--- config.mk ---
export PLATFORM = ihp-sg13g2
export DESIGN_NAME = pkt_recv_flat
export DESIGN_NICKNAME = d
export VERILOG_FILES = /design/src/rtl/noc_pkg.sv /design/src/rtl/pkt_recv_if.sv /design/src/rtl/pkt_recv_popcnt.sv /design/src/rtl/pkt_recv.sv /design/src/flat_wrapper.sv
export SDC_FILE = /design/constraint.sdc
export NUM_CORES = 1
export LEC_CHECK = 0
export ABC_AREA = 1
export BUFFER_PORTS_ARGS = -buffer_cell sg13g2_buf_2
export CORE_AREA = 24 24 142 157
export CTS_CLUSTER_SIZE = 8
export DETAILED_ROUTE_END_ITERATION = 12
export DIE_AREA = 0 0 166 181
export GPL_TIMING_DRIVEN = 0
export HOLD_SLACK_MARGIN = 0.12
export MAX_ROUTING_LAYER = Metal4
export PLACE_DENSITY = 0.9
export REMOVE_ABC_BUFFERS = 1
export SLEW_MARGIN = 0
export SYNTH_ARGS = -nofsm -noshare
export SYNTH_HDL_FRONTEND = slang
export SYNTH_SLANG_ARGS = --single-unit
--- constraint.sdc ---
create_clock -name clk -period 2 [get_ports clk]
set_input_delay 0.1 -clock clk [delete_from_list [all_inputs] [get_ports clk]]
set_output_delay 0.1 -clock clk [all_outputs]
set_load 0.01 [all_outputs]
--- src/rtl/noc_pkg.sv ---
// Shared NoC definitions: flit type encodings, receiver error codes and the
// receiver FSM state enum.
package noc_pkg;

    typedef enum logic [1:0] {
        FLIT_NONE = 2'b00,
        FLIT_HEAD = 2'b01,
        FLIT_TAIL = 2'b10,
        FLIT_DATA = 2'b11
    } flit_type_e;

    localparam logic [1:0] ERR_NONE        = 2'b00;
    localparam logic [1:0] ERR_ORPHAN      = 2'b01;
    localparam logic [1:0] ERR_HEAD_IN_PKT = 2'b10;
    localparam logic [1:0] ERR_VCH_CHANGE  = 2'b11;

    typedef enum logic {
        ST_IDLE = 1'b0,
        ST_BODY = 1'b1
    } rx_state_e;

endpackage

--- src/rtl/pkt_recv_if.sv ---
// Incoming flit bus: flit data (type in the top two bits), valid strobe and
// virtual channel. The sender uses the master view, the receiver the slave view.
interface pkt_recv_if #(
    parameter int DATAW = 66,
    parameter int VCHW  = 1
);
    logic [DATAW-1:0] idata;
    logic             ivalid;
    logic [VCHW-1:0]  ivch;

    modport master (output idata, output ivalid, output ivch);
    modport slave  (input  idata, input  ivalid, input  ivch);
endinterface

--- src/rtl/pkt_recv_popcnt.sv ---
// 64-bit combinational population count, used by the optional toggle counter
// (PKT_RECV_TOGGLE_CNT_EN) of pkt_recv.
module pkt_recv_popcnt (
    input  logic [63:0] din,
    output logic [6:0]  ones
);

    // Sum the set bits of the input word
    always_comb begin
        ones = '0;
        for (int i = 0; i < 64; i++) begin
            ones = ones + 7'(din[i]);
        end
    end

endmodule

--- src/rtl/pkt_recv.sv ---
// Packet receiver: tracks HEAD/DATA/TAIL framing per packet, reports completed
// packets (length, destination, running count) and flags protocol errors.
// Optional macro PKT_RECV_TOGGLE_CNT_EN adds tog_cnt, a saturating count of
// bit toggles between successive DATA flit bodies.
module pkt_recv
    import noc_pkg::*;
#(
    parameter int DATAW = 66,
    parameter int VCHW  = 1,
    parameter int LENW  = 16
) (
    input  logic            clk,
    input  logic            rst_,
    pkt_recv_if.slave       in_flit,
    output logic            pkt_done,
    output logic [LENW-1:0] pkt_len,
    output logic [31:0]     pkt_dst,
    output logic [31:0]     pkt_cnt,
    output logic            err,
    output logic [1:0]      err_code
`ifdef PKT_RECV_TOGGLE_CNT_EN
    ,
    output logic [31:0]     tog_cnt
`endif
);

    rx_state_e       state_q;
    rx_state_e       state_d;
    flit_type_e      ftype;
    logic [VCHW-1:0] vch_q;
    logic [LENW-1:0] len_cnt;
    logic            done_d;
    logic            err_d;
    logic [1:0]      err_code_d;
    logic            head_take;
    logic            len_inc;

    assign ftype = flit_type_e'(in_flit.idata[DATAW-1 -: 2]);

    // FSM state register
    always_ff @(posedge clk or negedge rst_) begin
        if (!rst_) begin
            state_q <= ST_IDLE;
        end else begin
            state_q <= state_d;
        end
    end

    // Classify the accepted flit against the current state: next state,
    // completion/error events and datapath strobes
    always_comb begin
        state_d    = state_q;
        done_d     = 1'b0;
        err_d      = 1'b0;
        err_code_d = err_code;
        head_take  = 1'b0;
        len_inc    = 1'b0;
        if (in_flit.ivalid) begin
            case (ftype)
                FLIT_HEAD: begin
                    head_take = 1'b1;
                    state_d   = ST_BODY;
                    if (state_q == ST_BODY) begin
                        err_d      = 1'b1;
                        err_code_d = ERR_HEAD_IN_PKT;
                    end
                end
                FLIT_DATA, FLIT_TAIL: begin
                    if (state_q == ST_IDLE) begin
                        err_d      = 1'b1;
                        err_code_d = ERR_ORPHAN;
                    end else if (in_flit.ivch != vch_q) begin
                        err_d      = 1'b1;
                        err_code_d = ERR_VCH_CHANGE;
                        state_d    = ST_IDLE;
                    end else if (ftype == FLIT_TAIL) begin
                        done_d  = 1'b1;
                        state_d = ST_IDLE;
                    end else begin
                        len_inc = 1'b1;
                    end
                end
                default: begin
                end
            endcase
        end
    end

    // Packet datapath: header latch, payload counter, reported results and pulses
    always_ff @(posedge clk or negedge rst_) begin
        if (!rst_) begin
            vch_q    <= '0;
            len_cnt  <= '0;
            pkt_done <= 1'b0;
            pkt_len  <= '0;
            pkt_dst  <= '0;
            pkt_cnt  <= '0;
            err      <= 1'b0;
            err_code <= ERR_NONE;
        end else begin
            pkt_done <= done_d;
            err      <= err_d;
            err_code <= err_code_d;
            if (head_take) begin
                pkt_dst <= in_flit.idata[31:0];
                vch_q   <= in_flit.ivch;
                len_cnt <= '0;
            end else if (len_inc && (len_cnt != '1)) begin
                len_cnt <= len_cnt + 1'b1;
            end
            if (done_d) begin
                pkt_len <= len_cnt;
                pkt_cnt <= pkt_cnt + 32'd1;
            end
        end
    end

`ifdef PKT_RECV_TOGGLE_CNT_EN
    logic [63:0] prev_body;
    logic [6:0]  body_ones;
    logic [32:0] tog_sum;

    pkt_recv_popcnt u_popcnt (
        .din  (in_flit.idata[63:0] ^ prev_body),
        .ones (body_ones)
    );

    assign tog_sum = {1'b0, tog_cnt} + {26'd0, body_ones};

    // Accumulate toggles between successive DATA bodies; a HEAD restarts the reference
    always_ff @(posedge clk or negedge rst_) begin
        if (!rst_) begin
            prev_body <= '0;
            tog_cnt   <= '0;
        end else if (in_flit.ivalid) begin
            if (ftype == FLIT_HEAD) begin
                prev_body <= '0;
            end else if (ftype == FLIT_DATA) begin
                prev_body <= in_flit.idata[63:0];
                tog_cnt   <= tog_sum[32] ? 32'hFFFF_FFFF : tog_sum[31:0];
            end
        end
    end
`endif

endmodule

--- src/flat_wrapper.sv ---
// flat-port wrapper written by rule: the top's interface ports become plain ports
module pkt_recv_flat import noc_pkg::*;
#(
    parameter int DATAW = 66,
    parameter int VCHW  = 1,
    parameter int LENW  = 16
)
  (clk, rst_, pkt_done, pkt_len, pkt_dst, pkt_cnt, err, err_code, in_flit_idata, in_flit_ivalid, in_flit_ivch);
  pkt_recv_if #(.DATAW(DATAW), .VCHW(VCHW)) in_flit_i ();
  input  logic clk;
  input  logic rst_;
  output logic pkt_done;
  output logic [LENW-1:0] pkt_len;
  output logic [31:0] pkt_dst;
  output logic [31:0] pkt_cnt;
  output logic err;
  output logic [1:0] err_code;
  input wire logic [$bits(in_flit_i.idata)-1:0] in_flit_idata;
  input wire logic [$bits(in_flit_i.ivalid)-1:0] in_flit_ivalid;
  input wire logic [$bits(in_flit_i.ivch)-1:0] in_flit_ivch;
  assign in_flit_i.idata = in_flit_idata;
  assign in_flit_i.ivalid = in_flit_ivalid;
  assign in_flit_i.ivch = in_flit_ivch;
  pkt_recv #(.DATAW(DATAW), .VCHW(VCHW), .LENW(LENW)) u_core (.clk(clk), .rst_(rst_), .in_flit(in_flit_i), .pkt_done(pkt_done), .pkt_len(pkt_len), .pkt_dst(pkt_dst), .pkt_cnt(pkt_cnt), .err(err), .err_code(err_code));
endmodule
**Word-level counts from Yosys, hierarchy flattened**

Index checks and enable logic that the tools add are counted.

- Register bits after elaboration: 102
- Input bits: 70
- Output and inout port bits: 84
- Word-level logic and storage cells: 48

- Add/subtract/negate cells: 2
- Equal/unequal tests: 7
- Mux-type cells: 24
- Reduce and logical (&&, ||, !) cells: 6

Operator list:

| kind | number |
|---|---|
| 32-bit by 1-bit adder with 32-bit output (second input constant) | 1 |
| 16-bit 2-to-1 mux | 2 |
| 16-bit by 1-bit adder with 16-bit output (second input constant) | 1 |
| 1-bit 2-to-1 mux | 16 |
| 16-bit != test (second input constant) | 1 |
| 2-bit 2-to-1 mux | 3 |
| 2-bit equality test (second input constant) | 2 |
| 1-bit one-hot mux with 2 select lines | 2 |
| 2-bit one-hot mux with 2 select lines | 1 |
| 4-bit AND reduction | 1 |
| 2-bit nonzero test | 2 |
| 3-bit != test (second input constant) | 1 |
| 2-bit by 1-bit equality test with 1-bit output (second input constant) | 1 |
| 2-bit by 1-bit != test with 1-bit output (second input constant) | 1 |
| 2-bit AND reduction | 1 |
| 2-bit OR reduction | 1 |
| 1-bit logical AND | 1 |
| 1-bit != test | 1 |

**Depth between registers and ports, before layout**

Gate-level depths: netlist of the first run.

- Depth after elaboration: 9
- Gate-level depth with buffers: 13
- Depth with buffers taken out: 12

**Worst setup path before layout of the first run**

OpenSTA, ideal clock, no wires.

- Path kind: reg-to-reg
- Start point: register u_core.pkt_cnt[0]
- End point: register u_core.pkt_cnt[27]
- Setup time: 0.118 ns
- Arrival: 1.576 ns
- Required time: 1.882 ns
- Path slack: 0.306 ns
- Stages on the path, launching flop included: 11
- Path buffers: 0
- Period minus slack after synthesis: 1.694 ns
- Cells stage by stage: dfrbpq_1 nand2_1 nor2_1 nand3_1 nor2_2 nand4_1 nor3_2 nand4_1 nor3_2 nand3_1 nor2b_1

- Word-level cells in the longest chain between the ends: 1

Ends and longest elaborated chain:

| what | RTL line | text |
|---|---|---|
| from (decl) | pkt_recv.sv:18 | `output logic [31:0] pkt_cnt,` |
| from (signal assigned) | pkt_recv.sv:113 | `pkt_cnt <= pkt_cnt + 32'd1;` |
| 32-bit by 1-bit adder with 32-bit output | pkt_recv.sv:113 |  |

No other way between the ends.
A chain may end at the register's enable or synchronous reset.

**Worst setup path in the final report of the first run**

- Start point: input port in_flit_ivch
- End point: register u_core.pkt_cnt[28]

- Word-level cells in the longest chain between the ends: 5

Ends and longest elaborated chain:

| what | RTL line | text |
|---|---|---|
| from (decl) | flat_wrapper.sv:20 | `input wire logic [$bits(in_flit_i.ivch)-1:0] in_flit_ivch;` |
| 1-bit != test | pkt_recv.sv:72 | `end else if (in_flit.ivch != vch_q) begin` |
| 1-bit 2-to-1 mux | pkt_recv.sv:72 |  |
| 1-bit 2-to-1 mux | pkt_recv.sv:69 | `if (state_q == ST_IDLE) begin` |
| 1-bit 2-to-1 mux | pkt_recv.sv:59 | `case (ftype)` |
| 1-bit 2-to-1 mux | pkt_recv.sv:58 | `if (in_flit.ivalid) begin` |

No other way between the ends.

==> results.ini, run 1 <==
[outcome]
outcome=finished with violations
violations=max-fanout violations

[grt]
grt.overflow.total=0
antenna_found_initial=0
gr-usage-metal4=0.00132
grt_first_pass_wirelength_um=25500
global_route.usage.metal2=0.198
first_global_vias=3589
grt_util_all_layers=0.104
maximum_number_of_pins_on_one_net_before_global_route_repair=17
top_usage_layer=Metal2
globalRoutemetal3Util=0.110

[timing]
final.setup.tns_ps=0
report.final.hold_viol_count=0
fmax_ghz=0.534
final_max_slew_violation_count=0
final_min_period_over_clock_period=0.936
clock-skew-final_ps=5.67
postLayoutSetupSlackWorst_ps=128
drv_fanout=1
finalSetupViolations=0
worst_slew_pin_tran_ps=259
post-route-min-period_ps=1870
max-slew-margin-rel=0.897

[cells_and_area]
finish.instance_area_mm2=0.0100
nNetsFinal=652
mostFrequentLayoutCell=buf_2
most-common-layout-cells=buf_2, dfrbpq_1, inv_1
antennaDiodeCount=0
area_delta_synth_final_pct=31.5
final_layout_size_suffix_gt1_frac=0.249

[worst_setup_path]
arrival_ps=2090
regToRegSetupSlack_ps=140
crit_path_top_delay_cell=dlygate4sd3_1
crit_path_largest_cell_delay_ps=360
timing.setup.critical_path_class=in -> reg
worstPathRequired_ps=2220
worstRegToRegCells=13
startpoint_type=input pin
worstReg2RegStart=u_core.vch_q
path_max_fanout=6
path_cells=dlygate4sd3_1 > buf_2 > xnor2_1 > nand3_1 > buf_2 > buf_2 > nor2_2 > nand4_1 > nor3_2 > nand4_1 > buf_2 > nor3_2 > buf_2 > nand4_1 > nand2_1
timing.rr.end=u_core.pkt_cnt[28]
cp_common_cell=buf_2
endpoint_kind=flop

[floorplan]
initial_core_util=0.506
floorplan.rows=34
fp.dieArea_mm2=0.0300
tap-cell-count=0
chip_width_um=166
chipHeight_um=181
top_level_ports=154
core-area_mm2=0.0151

[logic_synthesis]
synthesized_instance_count=372
synth.yosys.seq_area_share=0.654
ys.warnings.count=1
synth_unique_cells=24
synth-seq-cells=102
post_synth.cell_area_avg_um2=20.5
cell_area_synth_mm2=0.00764

[detailed_routing]
route.antenna.remaining_nets=0
dr.pass1.iters=4
detail_route.wl_per_cell_um=28.1
drt_iter0_drc=152
detailroute.via_count=3315
viasPerCell=5.62
drt-total-wl_um=16600
drcViolationCount=0

[power]
p_sw_frac=0.165
power_per_cell_area_mw_per_mm2=454
power_leakage_nw=399
ir_worst_vdd_mv=3.65
netSwitchingPower_w=0.000752
internal-power_w=0.00380
clock_power_share=0.246
comb_power_share=0.091
power.sequential.fraction=0.664

[clock_tree]
clock_tree.buffer_depth=2
cts_htree_levels=4
worst_setup_hold_path_clk_slew_ps=40
tritoncts=built
clk_root_buffer_cell=buf_4
clock_sink_count=102
cts_inserted_buffers=17
worstSkewPairLatency_ps=340

[placement]
gp_congestion=0.687
post-place-ws_ps=-350
placement.cell_area_mm2=0.00889
dp_hpwl_um=12000
numPortBuffers=121

[flow_run]
timing.max_cap.violations=0

[hold_path]
hold_class=in -> async

## through the flow
| step | power [W] | cells | util | hold WS (ps) |
|---|---|---|---|---|
| 2_1_floorplan | 0.00319 | 363 | - | 197 |
| 3_3_place_gp | 0.00340 | 484 | 0.573 | 270 |
| 3_5_place_dp | 0.00342 | 515 | 0.588 | 282 |
| 4_1_cts | 0.00458 | 585 | 0.661 | 286 |
| 5_1_grt | 0.00470 | 590 | 0.665 | 291 |
| 6_report | 0.00456 | 590 | 0.665 | 278 |
## worst max-delay path: cells and delay by family
| kind | cells | cell delay [ps] |
|---|---|---|
| simple gates | 8 | 950 |
| buf+inv | 6 | 910 |
| xor+xnor | 1 | 110 |
## logic make-up (layout without fill, tap and decap cells)
kind of cell | count (synthesis) | after routing | synth area share
mux | 36 | 36 | 0.0855
buf+inv | 52 | 270 | 0.0401
simple gates | 126 | 126 | 0.138
flops | 102 | 102 | 0.654
compound gates | 34 | 34 | 0.0408
xor+xnor | 22 | 22 | 0.0418
## power by group through the flow
stage	Combinational, W	Clock (W)	Sequential, W
3_3_place_gp	0.000350	0	0.00305
6_report	0.000414	0.00112	0.00302
4_1_cts	0.000412	0.00114	0.00302
2_1_floorplan	0.000117	0	0.00307
5_1_grt	0.000450	0.00121	0.00304
3_5_place_dp	0.000368	0	0.00305
## cell usage after synthesis
cell type	n	area, um2
a21o_1	1	12.7
a21oi_1	15	136
and2_1	1	9.07
and3_1	1	12.7
buf_1	8	58.1
buf_4	1	14.5
dfrbpq_1	102	5000
inv_1	43	234
mux2_1	36	653
nand2_1	38	276
nand2b_1	1	9.07
nand3_1	8	72.6
nand3b_1	1	12.7
nand4_1	9	98.0
nor2_1	36	261
nor2_2	1	10.9
nor2b_1	8	72.6
nor3_1	16	145
nor3_2	2	32.7
nor4_1	3	32.7
o21ai_1	18	163
or2_1	1	9.07
xnor2_1	13	189
xor2_1	9	131
## cell type report
class / instances / area (um2)
clock buffer: 17 / 392
clock inverter: 10 / 54.4
fill: 668 / 5070
inverter: 43 / 234
multi-input combinational: 218 / 2350
sequential: 102 / 5000
timing repair buffer: 200 / 2020
## worst max-delay path by stage
stage / slack, ps / depth (start not counted) / end / startpoint
2_1_floorplan: -420 / 9 / u_core.pkt_cnt[27] / u_core.vch_q
4_1_cts: 20 / 16 / u_core.pkt_cnt[19] / in_flit_ivch
6_report: 130 / 15 / u_core.pkt_cnt[28] / in_flit_ivch
3_3_place_gp: -1020 / 10 / u_core.pkt_cnt[28] / u_core.vch_q
3_5_place_dp: -350 / 12 / u_core.pkt_cnt[28] / u_core.vch_q
5_1_grt: -4 / 13 / u_core.pkt_cnt[28] / u_core.vch_q
## sequential cells by signal, summed over array words and instances (netlist names)
register and flops:
u_core.err 1, u_core.err_code 2, u_core.len_cnt 16, u_core.pkt_cnt 32, u_core.pkt_done 1, u_core.pkt_dst 32, u_core.pkt_len 16, u_core.state_q 1
u_core.vch_q 1
## per-layer routing
layer	routed length [um]	part of all wire
Metal2	9410	0.57
Metal3	6820	0.41
Metal4	372	0.022
Metal5	0	0
## timing repair
| item | in CTS | in global routing |
|---|---|---|
| resized for setup | 0 | 4 |
| pin swaps | 4 | 5 |
| hold buffers | 38 | 0 |
| hold endpoints to repair | 38 | 0 |
| setup buffers | 5 | 5 |
| gates cloned | 0 | 0 |
| setup endpoints to repair | 9 | 11 |
Power figures use the tool's default switching activity.
==> inputs of run 2 (changes only) <==
--- a/config.mk
+++ b/config.mk
@@ -8,4 +8,5 @@
 export ABC_AREA = 1
 export BUFFER_PORTS_ARGS = -buffer_cell sg13g2_buf_2
+export CAP_MARGIN = 20
 export CORE_AREA = 24 24 142 157
 export CTS_CLUSTER_SIZE = 8
@@ -14,5 +15,4 @@
 export GPL_TIMING_DRIVEN = 0
 export HOLD_SLACK_MARGIN = 0.12
-export MAX_ROUTING_LAYER = Metal4
 export PLACE_DENSITY = 0.9
 export REMOVE_ABC_BUFFERS = 1
==> constraint.sdc (replaced) <==
create_clock -name clk -period 2 [get_ports clk]
set_input_delay 0.4 -clock clk [delete_from_list [all_inputs] [get_ports clk]]
set_output_delay 0.4 -clock clk [all_outputs]
set_load 0.01 [all_outputs]
==> run 2 against run 1 <==
Against the previous run: the run still ends with max-fanout violations unresolved; sequential share of layout area rose by 3.3 points; sequential power barely moved; first-iteration DRC count rose by 7.9%; worst hold slack got worse by 27 ps; final area fell by 6.2%; die area did not move; critical path depth fell by 2; setup slack improved by 31 ps; count of clock-buffer cells in the layout did not move; combinational power fell by 14%; sequential cell count did not move; clock skew fell by 0.92 ps.
==> results.ini, run 2 (synthesis gave the netlist of run 1 again) <==
[outcome]
outcome=finished with violations
violations=max-fanout violations

[worst_setup_path]
arrival_ps=2060
startpoint_type=flop
path_max_fanout=6
path_cells=xnor2_1 > nand3_1 > buf_2 > buf_2 > nor2_2 > nand4_1 > nor3_2 > nand4_1 > buf_2 > nor3_2 > buf_2 > nand4_1 > nand2_1
worstRegToRegCells=13
regToRegSetupSlack_ps=160
timing.rr.end=u_core.pkt_cnt[28]
crit_path_largest_cell_delay_ps=200
critPathLaunch=u_core.vch_q
worstPathRequired_ps=2220
crit_path_top_delay_cell=dfrbpq_1
timing.setup.critical_path_class=reg -> reg
worstReg2RegStart=u_core.vch_q
crit_end=u_core.pkt_cnt[28]
endpoint_kind=flop
cp_common_cell=buf_2

[clock_tree]
hold_buffers=0
clock_sink_count=102
worstSkewPairLatency_ps=340
cts_htree_levels=4
clock_tree.buffer_depth=2
cts_inserted_buffers=17
clk_root_buffer_cell=buf_4
worst_setup_hold_path_clk_slew_ps=40
tritoncts=built

[timing]
final.hold.worst_slack_ps=252
report.final.hold_viol_count=0
clock-skew-final_ps=4.75
max-slew-margin-rel=0.898
final_max_slew_violation_count=0
drv_fanout=1
finalSetupViolations=0
fmax_ghz=0.543
post-route-min-period_ps=1840
final_min_period_over_clock_period=0.920
worst_slew_pin_tran_ps=256
postLayoutSetupSlackWorst_ps=159

[grt]
grt_first_pass_wirelength_um=23200
grt_util_all_layers=0.0678
top_usage_layer=Metal2
global_route.usage.metal2=0.172
maximum_number_of_pins_on_one_net_before_global_route_repair=17
globalRoutemetal3Util=0.107
first_global_vias=3413
grt.overflow.total=0
antenna_found_initial=0
gr-usage-metal4=0

[detailed_routing]
viasPerCell=5.53
drt_iter0_drc=164
detailroute.via_count=3054
drt-total-wl_um=15000
drcViolationCount=0
detail_route.wl_per_cell_um=27.1
route.antenna.remaining_nets=0
dr.pass1.iters=4

[flow_run]
timing.max_cap.violations=0

[hold_path]
hold_class=in -> reg

[placement]
numPortBuffers=121
post-place-ws_ps=-638
dp_hpwl_um=12000
place_inst=515
gp_congestion=0.551

[cells_and_area]
antennaDiodeCount=0
mostFrequentLayoutCell=buf_2
area_delta_synth_final_pct=23.3
most-common-layout-cells=buf_2, dfrbpq_1, inv_1
finish.cell_count_without_fillers=552
reg.largest.list=u_core.pkt_cnt (32), u_core.pkt_dst (32)
final_layout_size_suffix_gt1_frac=0.266
nNetsFinal=614
fillers=721

[power]
total_power_w=0.00449
power_leakage_nw=421
power_per_cell_area_mw_per_mm2=477
ir_worst_vdd_mv=3.65

[floorplan]
initial_core_util=0.506
floorplan.rows=34
top_level_ports=154
chip_width_um=166
tap-cell-count=0
chipHeight_um=181
core-area_mm2=0.0151
fp.dieArea_mm2=0.0300

-- run 2: timing repair --
item	CTS	global route
pin swaps	4	5
endpoints found under the setup margin	9	11
resized for setup	0	4
setup buffers	5	5
cloned	0	0
-- run 2: routing by layer --
metal,routed length [um],share of wire
Metal4,146,0.0097
Metal3,6570,0.44
Metal2,8260,0.55
Metal5,0,0
-- run 2: final cells by class --
class / instances / area, um2 / area share
clock buffer: 17 / 392 / 0.0416
timing repair buffer: 162 / 1400 / 0.149
inverter: 43 / 234 / 0.0248
sequential: 102 / 5000 / 0.530
multi-input combinational: 218 / 2350 / 0.249
clock inverter: 10 / 54.4 / 0.00577
-- run 2: report_power, final --
group / switching (W) / internal, W / total (W)
registers: 0.0000653 / 0.00295 / 0.00302
logic: 0.000167 / 0.000189 / 0.000356
clock network: 0.000496 / 0.000619 / 0.00112
-- run 2: worst max-delay path: cells and delay by family (launching register included) --
| family | cells | cell delay [ps] |
|---|---|---|
| simple gates | 8 | 930 |
| xor+xnor | 1 | 110 |
| flops | 1 | 200 |
| buf+inv | 4 | 460 |
-- run 2: worst min path at each step --
stage                             from                  to  depth (start not counted)
floorplan            u_core.len_cnt[3]   u_core.len_cnt[3]                          2
global placement    u_core.pkt_cnt[31]  u_core.pkt_cnt[31]                          1
detailed placement   u_core.pkt_cnt[5]   u_core.pkt_cnt[5]                          1
CTS                  in_flit_idata[21]  u_core.pkt_dst[21]                          2
global route         in_flit_idata[15]  u_core.pkt_dst[15]                          2
finish               in_flit_idata[21]  u_core.pkt_dst[21]                          2
-- run 2: per-stage QoR --
stage	utilization	instance area (um2)	setup TNS [ps]
floorplan	-	7570	-14670
global route	0.624	9430	-0.493
global placement	0.573	8670	-55420
detailed placement	0.588	8890	-4230
CTS	0.620	9380	0
finish	0.624	9430	0
==> inputs of run 3 (changes only) <==
BUFFER_PORTS_ARGS = not set   (was -buffer_cell sg13g2_buf_2)
CAP_MARGIN = 10   (was 20)
CORE_AREA = 24 24 134 148   (was 24 24 142 157)
DIE_AREA = 0 0 158 172   (was 0 0 166 181)
DONT_BUFFER_PORTS = 1   (was not set)
PLACE_DENSITY = 0.87   (was 0.9)
==> run 3 against run 2 <==
Against the previous run: the flow still finishes with violations (max-fanout violations); critical path type unchanged; maximum frequency fell by 1.5%; wire length fell by 11%; worst hold slack worse by 83 ps; critical path depth did not move; final area is 13% lower; die area shrank 9.6%; critical endpoint unchanged; clock power hardly changed; combinational power down 63%; highest routed layer unchanged; largest power group unchanged; core utilization is 0.81 points lower; non-clock buffer count fell by 141; register-to-register slack got worse by 30 ps.
==> results.ini, run 3 (synthesis gave the netlist of run 1 again) <==
[cells_and_area]
most-common-layout-cells=dfrbpq_1, inv_1, nand2_1
final_layout_size_suffix_gt1_frac=0.0608
antennaDiodeCount=0
nNetsFinal=473
finish.instance_area_mm2=0.00818
area_delta_synth_final_pct=7.10
mostFrequentLayoutCell=dfrbpq_1
reg.largest.list=u_core.pkt_cnt (32), u_core.pkt_dst (32)

[floorplan]
tap-cell-count=0
core-area_mm2=0.0133
top_level_ports=154
initial_core_util=0.575
floorplan.rows=32
chipHeight_um=172
chip_width_um=158
fp.dieArea_mm2=0.0272

[timing]
final.setup.tns_ps=0
report.final.hold_viol_count=0
drv_fanout=1
max-slew-margin-rel=0.908
post-route-min-period_ps=1870
final_min_period_over_clock_period=0.934
final_max_slew_violation_count=0
clock-skew-final_ps=3.62
fmax_ghz=0.535
finalSetupViolations=0
final.hold.worst_slack_ps=169
postLayoutSetupSlackWorst_ps=132
worst_slew_pin_tran_ps=231

[power]
total_power_w=0.00431
power.sequential.fraction=0.715
p_sw_frac=0.151
clock_power_share=0.254
comb_power_share=0.030
power_leakage_nw=368
power_per_cell_area_mw_per_mm2=527
internal-power_w=0.00366
netSwitchingPower_w=0.000650
ir_worst_vdd_mv=5.05

[flow_run]
timing.max_cap.violations=0

[worst_setup_path]
timing.rr.end=u_core.pkt_cnt[28]
worstReg2RegStart=u_core.vch_q
regToRegSetupSlack_ps=130
endpoint_kind=flop
worstRegToRegCells=13
path_max_fanout=8
worstPathRequired_ps=2220
timing.setup.critical_path_class=reg -> reg
arrival_ps=2090
startpoint_type=flop

[outcome]
violations=max-fanout violations
outcome=finished with violations

[grt]
grt_util_all_layers=0.0666
gr-usage-metal4=0
global_route.usage.metal2=0.166
grt_first_pass_wirelength_um=19500
maximum_number_of_pins_on_one_net_before_global_route_repair=103
first_global_vias=2629
globalRoutemetal3Util=0.107
grt.overflow.total=0
top_usage_layer=Metal2
antenna_found_initial=0

[detailed_routing]
drcViolationCount=0
drt_iter0_drc=161
detailroute.via_count=2602
drt-total-wl_um=13300
viasPerCell=6.33
route.antenna.remaining_nets=0
detail_route.wl_per_cell_um=32.2
dr.pass1.iters=4

[placement]
numPortBuffers=0
post-place-ws_ps=-518
dp_hpwl_um=10200
placement.cell_area_mm2=0.00766
gp_congestion=0.563

[clock_tree]
cts_inserted_buffers=17
worst_setup_hold_path_clk_slew_ps=40
tritoncts=built
clk_root_buffer_cell=buf_4
cts_htree_levels=4
hold_buffers=0
clock_tree.buffer_depth=2
clock_sink_count=102
worstSkewPairLatency_ps=330

[hold_path]
hold_class=in -> async

-- run 3: cell count changes in the layout (fill, tap and decap cells not counted), sizes merged --
cell  before  now
buf      179   38
-- run 3: what timing repair did --
| action | 4_1_cts | 5_1_grt |
|---|---|---|
| gates resized for setup | 2 | 5 |
| setup endpoints to repair | 9 | 13 |
| setup buffers | 3 | 6 |
| pin swaps | 3 | 6 |
-- run 3: critical path, stage by stage, from the launching register on --
cell and delay (ps):
dfrbpq_1 190, xnor2_1 110, nand3_1 90, buf_2 140, buf_4 120, nor2_2 110
nand4_1 150, buf_2 120, nor3_2 90, nand4_1 190, nor3_2 200, nand3_1 130
nand2_1 60, nand2_1 40
-- run 3: metrics by stage --
stage	utilization	cells
final	0.616	411
after global routing	0.616	411
after CTS	0.612	406
after detailed placement	0.576	376
after global placement	0.569	363
after floorplan	-	363
-- run 3: power by group through the flow --
stage | sequential (W) | clock (W) | combinational, W
5_1_grt | 0.00311 | 0.00120 | 0.000148
4_1_cts | 0.00309 | 0.00112 | 0.000129
6_report | 0.00308 | 0.00110 | 0.000131
3_3_place_gp | 0.00312 | 0 | 0.000129
3_5_place_dp | 0.00312 | 0 | 0.000132
2_1_floorplan | 0.00307 | 0 | 0.000117
-- run 3: area by class of cell --
class | instances | area (um2)
Clock buffer | 17 | 392
Inverter | 43 | 234
Sequential cell | 102 | 5000
Clock inverter | 10 | 54.4
Timing Repair Buffer | 21 | 163
Multi-Input combinational cell | 218 | 2340
Fill cell | 631 | 5110
-- run 3: routing by layer --
layer,part of all wire,routed length (um)
Metal2,0.53,7050
Metal3,0.45,5980
Metal4,0.017,228
Metal5,0,0
-- run 3: how the worst max path moves through the flow --
stage                    from                  to  slack (ps)  cells after the start
2_1_floorplan    in_flit_ivch  u_core.pkt_cnt[27]        -640                      9
3_3_place_gp     in_flit_ivch  u_core.pkt_cnt[27]       -1230                      9
3_5_place_dp   in_flit_ivalid  u_core.pkt_cnt[28]        -520                     13
4_1_cts        u_core.state_q  u_core.pkt_cnt[19]           7                     16
5_1_grt          u_core.vch_q  u_core.pkt_cnt[27]         -40                     12
6_report         u_core.vch_q  u_core.pkt_cnt[28]         130                     13
